===== src/rtl/code_word_to_bcd_bin.sv =====
// code_word_to_bcd_bin
//   Sequential decoder from the 10-state hgfe digit code to packed BCD and
//   binary. A word of DIGITS code digits is accepted in IDLE, decoded one
//   digit per clock (most significant first), then held in DONE until the
//   consumer takes it.
// Ports
//   clk, rst            rising-edge clock, synchronous active-high reset
//   in_valid/in_ready   input handshake (in_ready only in IDLE)
//   in_code             DIGITS x 4-bit code digits, MS digit in the top nibble
//   out_valid/out_ready output handshake
//   out_bcd             packed BCD, same digit order as in_code
//   out_bin             binary value of the decoded digits, mod 2^BIN_W
//   out_err             set when any digit held an invalid code
//   err_mask            bit i set when digit i held an invalid code
module code_word_to_bcd_bin #(
  parameter int unsigned DIGITS = 4,
  parameter int unsigned BIN_W  = 14
) (
  input  logic                clk,
  input  logic                rst,
  input  logic                in_valid,
  output logic                in_ready,
  input  logic [4*DIGITS-1:0] in_code,
  output logic                out_valid,
  input  logic                out_ready,
  output logic [4*DIGITS-1:0] out_bcd,
  output logic [BIN_W-1:0]    out_bin,
  output logic                out_err,
  output logic [DIGITS-1:0]   err_mask
);

  localparam int unsigned CODE_W = 4 * DIGITS;
  localparam int unsigned CNT_W  = (DIGITS > 1) ? $clog2(DIGITS) : 1;

  typedef enum logic [1:0] {S_IDLE, S_CONV, S_DONE} state_t;

  state_t              r_state;
  state_t              w_state_nxt;
  logic [CODE_W-1:0]   r_shift;
  logic [CODE_W-1:0]   r_bcd;
  logic [BIN_W-1:0]    r_bin;
  logic [DIGITS-1:0]   r_mask;
  logic                r_err;
  logic [CNT_W-1:0]    r_cnt;
  logic                r_in_ready;
  logic                r_out_valid;

  logic [3:0]          w_top;
  logic [3:0]          w_digit;
  logic                w_inv;
  logic                w_accept;
  logic                w_last;
  logic                w_in_ready_nxt;
  logic                w_out_valid_nxt;

  assign w_top    = r_shift[CODE_W-1 -: 4];
  assign w_accept = (r_state == S_IDLE) && in_valid && r_in_ready;
  assign w_last   = (r_cnt == CNT_W'(DIGITS - 1));

  // Code table lookup; invalid codes decode as 0 and raise w_inv
  always_comb begin
    w_digit = 4'd0;
    w_inv   = 1'b0;
    case (w_top)
      4'b0000: w_digit = 4'd0;
      4'b0001: w_digit = 4'd1;
      4'b0011: w_digit = 4'd2;
      4'b0100: w_digit = 4'd3;
      4'b0101: w_digit = 4'd4;
      4'b0111: w_digit = 4'd5;
      4'b1001: w_digit = 4'd6;
      4'b1011: w_digit = 4'd7;
      4'b1100: w_digit = 4'd8;
      4'b1101: w_digit = 4'd9;
      default: w_inv   = 1'b1;
    endcase
  end

  // State register
  always_ff @(posedge clk) begin
    if (rst) r_state <= S_IDLE;
    else     r_state <= w_state_nxt;
  end

  // Next-state logic
  always_comb begin
    w_state_nxt = r_state;
    case (r_state)
      S_IDLE:  if (w_accept)  w_state_nxt = S_CONV;
      S_CONV:  if (w_last)    w_state_nxt = S_DONE;
      S_DONE:  if (out_ready) w_state_nxt = S_IDLE;
      default:                w_state_nxt = S_IDLE;
    endcase
  end

  // Handshake outputs are looked up from the next state so they register
  // in step with the state itself
  always_comb begin
    w_in_ready_nxt  = 1'b0;
    w_out_valid_nxt = 1'b0;
    case (w_state_nxt)
      S_IDLE:  w_in_ready_nxt  = 1'b1;
      S_DONE:  w_out_valid_nxt = 1'b1;
      default: ;
    endcase
  end

  always_ff @(posedge clk) begin
    if (rst) begin
      r_in_ready  <= 1'b0;
      r_out_valid <= 1'b0;
    end else begin
      r_in_ready  <= w_in_ready_nxt;
      r_out_valid <= w_out_valid_nxt;
    end
  end

  // Datapath: capture on accept, one digit per clock while converting.
  // The mask shifts in from the LSB, so the MS digit's flag ends at bit DIGITS-1.
  always_ff @(posedge clk) begin
    if (rst) begin
      r_shift <= '0;
      r_bcd   <= '0;
      r_bin   <= '0;
      r_mask  <= '0;
      r_err   <= 1'b0;
      r_cnt   <= '0;
    end else if (w_accept) begin
      r_shift <= in_code;
      r_bcd   <= '0;
      r_bin   <= '0;
      r_mask  <= '0;
      r_err   <= 1'b0;
      r_cnt   <= '0;
    end else if (r_state == S_CONV) begin
      r_shift <= r_shift << 4;
      r_bcd   <= (r_bcd << 4) | CODE_W'(w_digit);
      r_bin   <= BIN_W'(r_bin * BIN_W'(10)) + BIN_W'(w_digit);
      r_mask  <= (r_mask << 1) | DIGITS'(w_inv);
      r_err   <= r_err | w_inv;
      r_cnt   <= r_cnt + CNT_W'(1);
    end
  end

  assign in_ready  = r_in_ready;
  assign out_valid = r_out_valid;
  assign out_bcd   = r_bcd;
  assign out_bin   = r_bin;
  assign out_err   = r_err;
  assign err_mask  = r_mask;

endmodule

===== config.mk =====
export PLATFORM = ihp-sg13g2
export DESIGN_NAME = code_word_to_bcd_bin
export DESIGN_NICKNAME = d
export VERILOG_FILES = /design/src/rtl/code_word_to_bcd_bin.sv
export SDC_FILE = /design/constraint.sdc
export NUM_CORES = 1
export LEC_CHECK = 0
export BUFFER_PORTS_ARGS = -buffer_cell sg13g2_buf_1
export CORE_ASPECT_RATIO = 1.4
export CORE_MARGIN = 20
export CORE_UTILIZATION = 40
export DETAILED_ROUTE_END_ITERATION = 8
export GPL_TIMING_DRIVEN = 0
export MAX_ROUTING_LAYER = Metal4
export PLACE_DENSITY = 0.66
export SLEW_MARGIN = 20
export SYNTH_ARGS = -nofsm -noshare
export SYNTH_HDL_FRONTEND = slang
export SYNTH_SLANG_ARGS = --single-unit

===== constraint.sdc =====
create_clock -name clk -period 2.81 [get_ports clk]
set_input_delay 0.1405 -clock clk [delete_from_list [all_inputs] [get_ports clk]]
set_output_delay 0.1405 -clock clk [all_outputs]
set_load 0.005 [all_outputs]

==> results of run 1 <==
metrics by stage:
stage | hold slack (ns) | setup WS (ns)
2_1_floorplan | 0.246 | 1.24
3_3_place_gp | 0.284 | 1.00
3_5_place_dp | 0.289 | 0.712
4_1_cts | 0.118 | 0.683
5_1_grt | 0.120 | 0.511
6_report | 0.129 | 0.685
power by group through the flow:
| stage | registers, uW | logic (uW) | clock network [uW] |
|---|---|---|---|
| finish | 1100 | 220 | 424 |
| global placement | 1110 | 200 | 0 |
| detailed placement | 1110 | 219 | 0 |
| floorplan | 1110 | 150 | 0 |
| global route | 1100 | 247 | 468 |
| CTS | 1100 | 221 | 439 |
cell type report:
cell class | instances | share of cell area
multi-input cells | 349 | 0.421
flip-flops and latches | 55 | 0.341
repair buffers | 92 | 0.0844
plain buffers | 47 | 0.0690
tie cells | 55 | 0.0504
clock buffers | 9 | 0.0268
inverters | 10 | 0.00711
clock inverters | 1 | 0.000688
logic make-up after synthesis:
family | share of synthesized area
AND/OR/NAND/NOR | 0.235
AO/OA/AOI/OAI | 0.190
buffers and inverters | 0.0908
flip-flops | 0.406
XOR/XNOR | 0.0744
multiplexers | 0.00273
other | 0.00109
registers in the layout, indices dropped and copies added, names as in the netlist:
name,cells
out_bcd,16
r_shift,16
out_bin,13
err_mask,4
r_cnt,2
r_state,2
in_ready,1
out_err,1
cell usage in the layout, fill, tap and decap left out, drive strengths merged, types with 7 or more instances in the layout:
cell type	count
nand2b	12
tiehi	55
nor2b	8
a21oi	68
nand2	76
nor2	35
nor3	14
nand3	18
buf	148
inv	11
o21ai	30
a221oi	7
xnor2	26
dfrbpq	55
xor2	8
a22oi	18
path summary, 6_finish.rpt:
kind / endpoint / slack, ns / depth (start not counted)
setup / recovery: out_bin[13] / 0.68 / 12
hold / removal: r_shift[3] / 0.13 / 3
setup reg to reg: out_bin[13] / 0.68 / 12
hold reg to reg: out_bcd[15] / 0.30 / 2
metal layers:
metal | part of all wire | global-route usage | vias up
Metal1 | - | - | 1874
Metal2 | 0.56 | 0.209 | 1528
Metal3 | 0.37 | 0.0937 | 134
Metal4 | 0.070 | 0.000325 | 0
Metal5 | 0 | - | -
critical path: cells and delay by family, from the launching register on:
family | cells | cell delay (ns)
AND/OR/NAND/NOR | 3 | 0.59
flip-flops | 1 | 0.22
buffers and inverters | 4 | 0.58
XOR/XNOR | 1 | 0.14
AO/OA/AOI/OAI | 4 | 0.45
==> flow_summary.toml, run 1 <==
[detailed_routing]
vias_per_cell = 5.72
wl_metal2_um = 8150
wl_metal3_um = 5270
wl_metal4_um = 1010
ant_nets = 0
wl_um = 14400
drc = 0
wl_per_cell_um = 23.3
vias = 3536
drt_iter0_markers = 209
firstDrtPassIters = 4

[sta]
drv_slew = 0
max_freq_mhz = 471
setup_viol = 0
rsz0062_at_grt = "no"
post-route-period-util = 0.756
timing.final.crit_period_ns = 2.13
fin_skew_ns = 0.00308
finalSetupTns_ns = 0
drv_fanout = 0
slew-limit-headroom = 0.902
tightest_slew_ns = 0.245
final_hold_viol_count = 0

[worst_setup_path]
r2r-start = "out_bin[5]"
critPathMaxFanout = 8
critical_path_class = "reg -> reg"
path_cells = "buf_8 > buf_1 > buf_4 > buf_1 > o21ai_1 > a221oi_1 > o21ai_1 > nand2b_2 > nor4_2 > nand3_1 > xnor2_1 > a21oi_2"
start_kind = "register"
cp-end-kind = "register"
slowest_delay_ns = 0.23
cp_data_arrival_time_ns = 2.18
crit_slowest_cell = "nor4_2"
critPathRequiredTime_ns = 2.86
crit_start = "out_bin[5]"

[synthesis]
netlist_area_um2 = 6640
synth_common_cells = "nand2_1 (76), a21oi_1 (66), dfrbpq_1 (55)"
synth_warnings = 1
synth_area_leaders = "dfrbpq_1 (41%), a21oi_1 (9.0%), nand2_1 (8.3%), xnor2_1 (5.7%), o21ai_1 (4.1%)"
ys_seq_area_frac = 0.406
yosys.cell_count.top_type = "nand2_1"
synth_flop_cell = "dfrbpq_1"
synth_top_area_frac = 0.406
synth-seq-cells = 55
netlist_instances = 462
syn_area_per_cell_um2 = 14.4
yosys.area.top_type = "dfrbpq_1"
ys_types = 35

[job]
cap_violations = 0

[cells_and_area]
final_net_count = 639
drive_gt1_frac = 0.0583
design_area_um2 = 7910
register_area_um2 = 2690
fin_util = 0.495
diodes = 0
syn_to_final_growth_pct = 19.3
fin_cells = 618
multiInputGateArea_um2 = 3330
n_fill_cell = 981

[floorplanning]
fp.dieW_um = 149
io-pin-count = 57
row_count = 39
core_um2 = 16000
dieArea_um2 = 28600
initial_utilization = 0.415
n_tap_cell = 0
die_y_um = 192

[pwr]
p_sw_frac = 0.189
leakagePower_uw = 0.534
p_int_uw = 1420
power_density_nw_per_um2 = 221
p_switching_uw = 330
sequentialPowerShare = 0.631
p_clk_frac = 0.243
combPwrFrac = 0.126
power_uw = 1750
ir_worst_vdd_mv = 2.54

[grt]
antenna_found_initial = 0
grt_pass1_vias = 3516
overflow = 0
grt_max_degree = 9
grt_pass1_wl_um = 23200
grt_use_total = 0.100

[clocking]
clock_tree.root_cell = "buf_8"
cts_sinks = 55
post-cts-setup-buffers = 0
ctsHoldBuffers = 0
clk_latency_ns = 0.18
post_cts_resized = 0
cts_tree = "built"
htree_levels = 3
cts_buffers = 9
clockBufferDepth = 2
clkSlewWorstSetupHoldPaths_ns = 0.03

[place]
placed_cells = 608
dp_hpwl_um = 11900
io_buffer_count = 56
place.gp.congestion = 0.649
dpl-instance-area_um2 = 7690

[min_path]
min_path_type = "in -> reg"
hold_start = "in_code[3]"

[outcome]
status = "finished clean"
Note: power is estimated with default switching activity, not from simulation.
==> inputs of run 2 (changes only) <==
==> constraint.sdc (replaced) <==
create_clock -name clk -period 2 [get_ports clk]
set_input_delay 0.1 -clock clk [delete_from_list [all_inputs] [get_ports clk]]
set_output_delay 0.1 -clock clk [all_outputs]
set_load 0.005 [all_outputs]
==> run 2 against run 1 <==
Critical path depth did not move. First-iteration DRC count up 2.4%. Wire length up 1.2%.
==> flow_summary.toml, run 2 (same netlist as run 1, synthesis figures left out) <==
[outcome]
status = "finished clean"

[pwr]
power_density_nw_per_um2 = 306
leakagePower_uw = 0.526
power_uw = 2460
ir_worst_vdd_mv = 3.57

[cells_and_area]
final_net_count = 649
final_cell_mix = "buf_1 (118), nand2_1 (76), a21oi_1 (66)"
design_area_um2 = 8030
syn_to_final_growth_pct = 21.1
drive_gt1_frac = 0.0796
diodes = 0
final_common_cell = "buf_1"

[place]
io_buffer_count = 56
place.gp.congestion = 0.649
dpl-instance-area_um2 = 7690
dp_hpwl_um = 11900

[grt]
grt_pass1_wl_um = 23400
antenna_found_initial = 0
overflow = 0
grt_pass1_vias = 3548
grt_max_degree = 9
grt_use_total = 0.101

[sta]
timing.final.crit_period_ns = 1.89
slew-limit-headroom = 0.911
finalHoldWorstSlack_ns = 0.0892
fin_skew_ns = 0.00391
max_freq_mhz = 528
drv_fanout = 0
final_hold_viol_count = 0
tightest_slew_ns = 0.223
setup_viol = 0
drv_slew = 0
post-route-period-util = 0.946
rsz0062_at_grt = "no"

[worst_setup_path]
path_cells = "buf_4 > buf_2 > buf_2 > buf_4 > nor2_1 > or4_1 > a21oi_2 > xnor2_1 > nor4_2 > nand3_1 > xnor2_1 > a21oi_2"
cp_data_arrival_time_ns = 1.94
start_kind = "register"
path_delay_family = "simple AND/OR/NAND/NOR gates"
path_buf_inv = 4
critical_path_class = "reg -> reg"
slowest_delay_ns = 0.23
critPathMaxFanout = 8
crit_slowest_cell = "nor4_2"
reg2regPathDepth = 12
critPathRequiredTime_ns = 2.05
cp-end-kind = "register"
cp.depth = 12

[detailed_routing]
ant_nets = 0
vias_per_cell = 5.77
vias = 3624
wl_um = 14600
drt_iter0_markers = 214
firstDrtPassIters = 4
wl_per_cell_um = 23.3
drc = 0

[floorplanning]
core_um2 = 16000
row_count = 39
n_tap_cell = 0
dieArea_um2 = 28600
io-pin-count = 57
die_y_um = 192
initial_utilization = 0.415
fp.dieW_um = 149

[clocking]
cts_tree = "built"
cts_buffers = 9
clockBufferDepth = 2
clock_tree.root_cell = "buf_8"
clk_latency_ns = 0.18
clkSlewWorstSetupHoldPaths_ns = 0.03
htree_levels = 3
cts_sinks = 55

[min_path]
hold_depth = 3
min_path_type = "in -> reg"

[job]
cap_violations = 0
[run 2: cell count changes in the layout (fill, tap and decap cells not counted), sizes merged]
cell | previous run | this run
buf | 148 | 158
[run 2: path summary, 6_finish.rpt]
check	start	endpoint	slack [ns]
setup / recovery	out_bin[6]	out_bin[13]	0.11
hold / removal	in_code[3]	r_shift[3]	0.09
setup reg to reg	out_bin[6]	out_bin[13]	0.11
hold reg to reg	out_bcd[15]	out_bcd[15]	0.30
[run 2: metal layers]
layer | global-route usage | vias up | routed length, um
Metal5 | - | - | 0
Metal4 | 0.000325 | 0 | 942
Metal3 | 0.0945 | 141 | 5310
Metal2 | 0.210 | 1592 | 8350
Metal1 | - | 1891 | -
[run 2: timing repair]
action	4_1_cts	5_1_grt
resized for setup	3	15
setup buffers	4	6
pin swaps	5	10
endpoints found under the setup margin	2	4
hold buffers	0	0
[run 2: worst min-delay path: stages]
cell and delay (ns):
buf_1 0.05, nand2_1 0.03, a21oi_1 0.05
[run 2: power by group]
group | internal [uW] | switching, uW
combinational | 127 | 189
sequential | 1540 | 14.9
clock | 333 | 261
[run 2: layout make-up]
cell class | instances | area (um2)
Fill cell | 983 | 7960
Tie cell | 55 | 399
Inverter | 10 | 56.2
Sequential cell | 55 | 2700
Buffer | 47 | 546
Clock buffer | 9 | 212
Multi-Input combinational cell | 349 | 3330
Clock inverter | 1 | 5.44
Timing Repair Buffer | 102 | 784
[run 2: through the flow]
step	setup slack [ns]	cells	utilization	TNS, ns
finish	0.107	628	0.502	0
global route	0.00286	628	0.502	0
CTS	0.00773	622	0.497	0
detailed placement	-0.0976	608	0.481	-0.158
global placement	0.194	572	0.465	0
floorplan	0.434	516	-	0
==> inputs of run 3 (changes only) <==
--- a/config.mk
+++ b/config.mk
@@ -9,6 +9,8 @@
 export CORE_ASPECT_RATIO = 1.4
 export CORE_MARGIN = 20
 export CORE_UTILIZATION = 40
+export CTS_BUF_LIST = sg13g2_buf_16
+export CTS_CLUSTER_SIZE = 4
 export DETAILED_ROUTE_END_ITERATION = 8
 export GPL_TIMING_DRIVEN = 0
 export MAX_ROUTING_LAYER = Metal4
==> run 3 against run 2 <==
Critical path depth is the same. Clock skew shrank 0.0016 ns. Combinational power is essentially flat. Cell count grew 1.1%. Critical path type unchanged. Largest power group unchanged.
==> flow_summary.toml, run 3 (same netlist as run 1, synthesis figures left out) <==
[outcome]
status = "finished clean"

[grt]
grt_max_degree = 9
grt_pass1_vias = 3550
overflow = 0
grt_use_total = 0.102
grt_pass1_wl_um = 23600
antenna_found_initial = 0

[sta]
post-route-period-util = 0.958
max_freq_mhz = 522
tightest_slew_ns = 0.230
drv_fanout = 0
fin_ws_ns = 0.0845
timing.final.crit_period_ns = 1.92
finalSetupTns_ns = 0
drv_slew = 0
final_hold_viol_count = 0
fin_skew_ns = 0.00229
setup_viol = 0
slew-limit-headroom = 0.908
rsz0062_at_grt = "no"

[floorplanning]
row_count = 39
dieArea_um2 = 28600
initial_utilization = 0.415
io-pin-count = 57
fp.dieW_um = 149
n_tap_cell = 0
die_y_um = 192
core_um2 = 16000

[worst_setup_path]
critPathRequiredTime_ns = 2.04
crit_slowest_cell = "nor4_2"
cp.depth = 12
start_kind = "register"
rrSetupSlack_ns = 0.08
crit_start = "out_bin[6]"
critical_path_class = "reg -> reg"
path_delay_family = "simple AND/OR/NAND/NOR gates"
r2r-start = "out_bin[6]"
cp-end-kind = "register"
path_cells = "buf_4 > buf_2 > buf_2 > buf_4 > nor2_1 > or4_1 > a21oi_2 > xnor2_1 > nor4_2 > nand3_1 > xnor2_1 > a21oi_2"
path_buf_inv = 4
slowest_delay_ns = 0.24
cp_data_arrival_time_ns = 1.96
critPathCapture = "out_bin[13]"
critPathMaxFanout = 8
r2r-end = "out_bin[13]"
reg2regPathDepth = 12

[detailed_routing]
firstDrtPassIters = 4
wl_metal4_um = 848
wl_per_cell_um = 23.4
drc = 0
wl_metal3_um = 5410
ant_nets = 0
wl_metal2_um = 8580
vias_per_cell = 5.77
wl_um = 14800
vias = 3661
drt_iter0_markers = 253

[cells_and_area]
final_cell_mix = "buf_1 (124), nand2_1 (76), a21oi_1 (66)"
final_common_cell = "buf_1"
syn_to_final_growth_pct = 25.0
diodes = 0
design_area_um2 = 8290
drive_gt1_frac = 0.0835
n_fill_cell = 953
final_net_count = 656

[clocking]
clkSlewWorstSetupHoldPaths_ns = 0.03
clockBufferDepth = 2
cts_tree = "built"
cts_sinks = 55
ctsHoldBuffers = 0
clk_latency_ns = 0.16
cts_buffers = 9
clock_tree.root_cell = "buf_16"
htree_levels = 3

[pwr]
combPwrFrac = 0.112
power_uw = 2840
p_clk_frac = 0.341
p_sw_frac = 0.183
p_int_uw = 2320
power_density_nw_per_um2 = 343
ir_worst_vdd_mv = 3.53
leakagePower_uw = 0.519
sequentialPowerShare = 0.547
p_switching_uw = 520

[min_path]
min_path_type = "in -> reg"
hold_depth = 3

[job]
cap_violations = 0

[place]
pre_cts_ws_ns = -0.0976
io_buffer_count = 56
dp_hpwl_um = 11900
place.gp.congestion = 0.649
dpl-instance-area_um2 = 7690
-- run 3: cell count changes in the layout (fill, tap and decap cells not counted) --
cell,previous run,this run
buf_1,118,124
inv_4,0,1
inv_2,1,0
buf_4,10,9
nand2b_2,2,3
nor3_1,14,13
nor3_2,0,1
buf_16,1,10
nand2b_1,10,9
buf_2,13,15
buf_8,16,7
-- run 3: worst min-delay path by stage --
stage                     from          to  slack (ns)
floorplan           in_code[0]  r_shift[0]        0.21
global placement    in_code[3]  r_shift[3]        0.27
detailed placement  in_code[3]  r_shift[3]        0.27
CTS                 in_code[3]  r_shift[3]        0.09
global route        in_code[3]  r_shift[3]         0.1
finish              in_code[3]  r_shift[3]        0.10
-- run 3: worst min-delay path, cell delays in order --
cell	delay (ns)
buf_1	0.05
nand2_1	0.03
a21oi_1	0.05
-- run 3: layout make-up --
type	instances	area, um2	share of cell area
inverter	10	59.9	0.00722
clock buffer	9	408	0.0492
timing repair buffer	109	831	0.100
sequential	55	2700	0.325
buffer	47	546	0.0659
tie	55	399	0.0481
multi-input combinational	349	3340	0.403
clock inverter	1	5.44	0.000656
-- run 3: power by group through the flow --
stage | combinational, uW | sequential [uW] | clock (uW)
after global placement | 282 | 1560 | 0
final | 318 | 1550 | 971
after floorplan | 211 | 1560 | 0
after detailed placement | 308 | 1570 | 0
after global routing | 355 | 1560 | 1030
after CTS | 311 | 1550 | 990
-- run 3: stage by stage --
stage | std cells | util | hold WS [ns]
after global placement | 572 | 0.465 | 0.270
after CTS | 628 | 0.512 | 0.0868
final | 635 | 0.518 | 0.102
after detailed placement | 608 | 0.481 | 0.275
after global routing | 635 | 0.518 | 0.0976
after floorplan | 516 | - | 0.206
-- run 3: metal layers --
layer | part of all wire | vias up | global-route usage
Metal4 | 0.057 | 0 | 0.00227
Metal5 | 0 | - | -
Metal2 | 0.58 | 1624 | 0.214
Metal3 | 0.36 | 138 | 0.0927
Metal1 | - | 1899 | -
-- run 3: repair_timing --
| item | 4_1_cts | 5_1_grt |
|---|---|---|
| setup buffers | 10 | 7 |
| pin swaps | 5 | 13 |
| setup endpoints to repair | 2 | 5 |
| gates resized for setup | 3 | 18 |
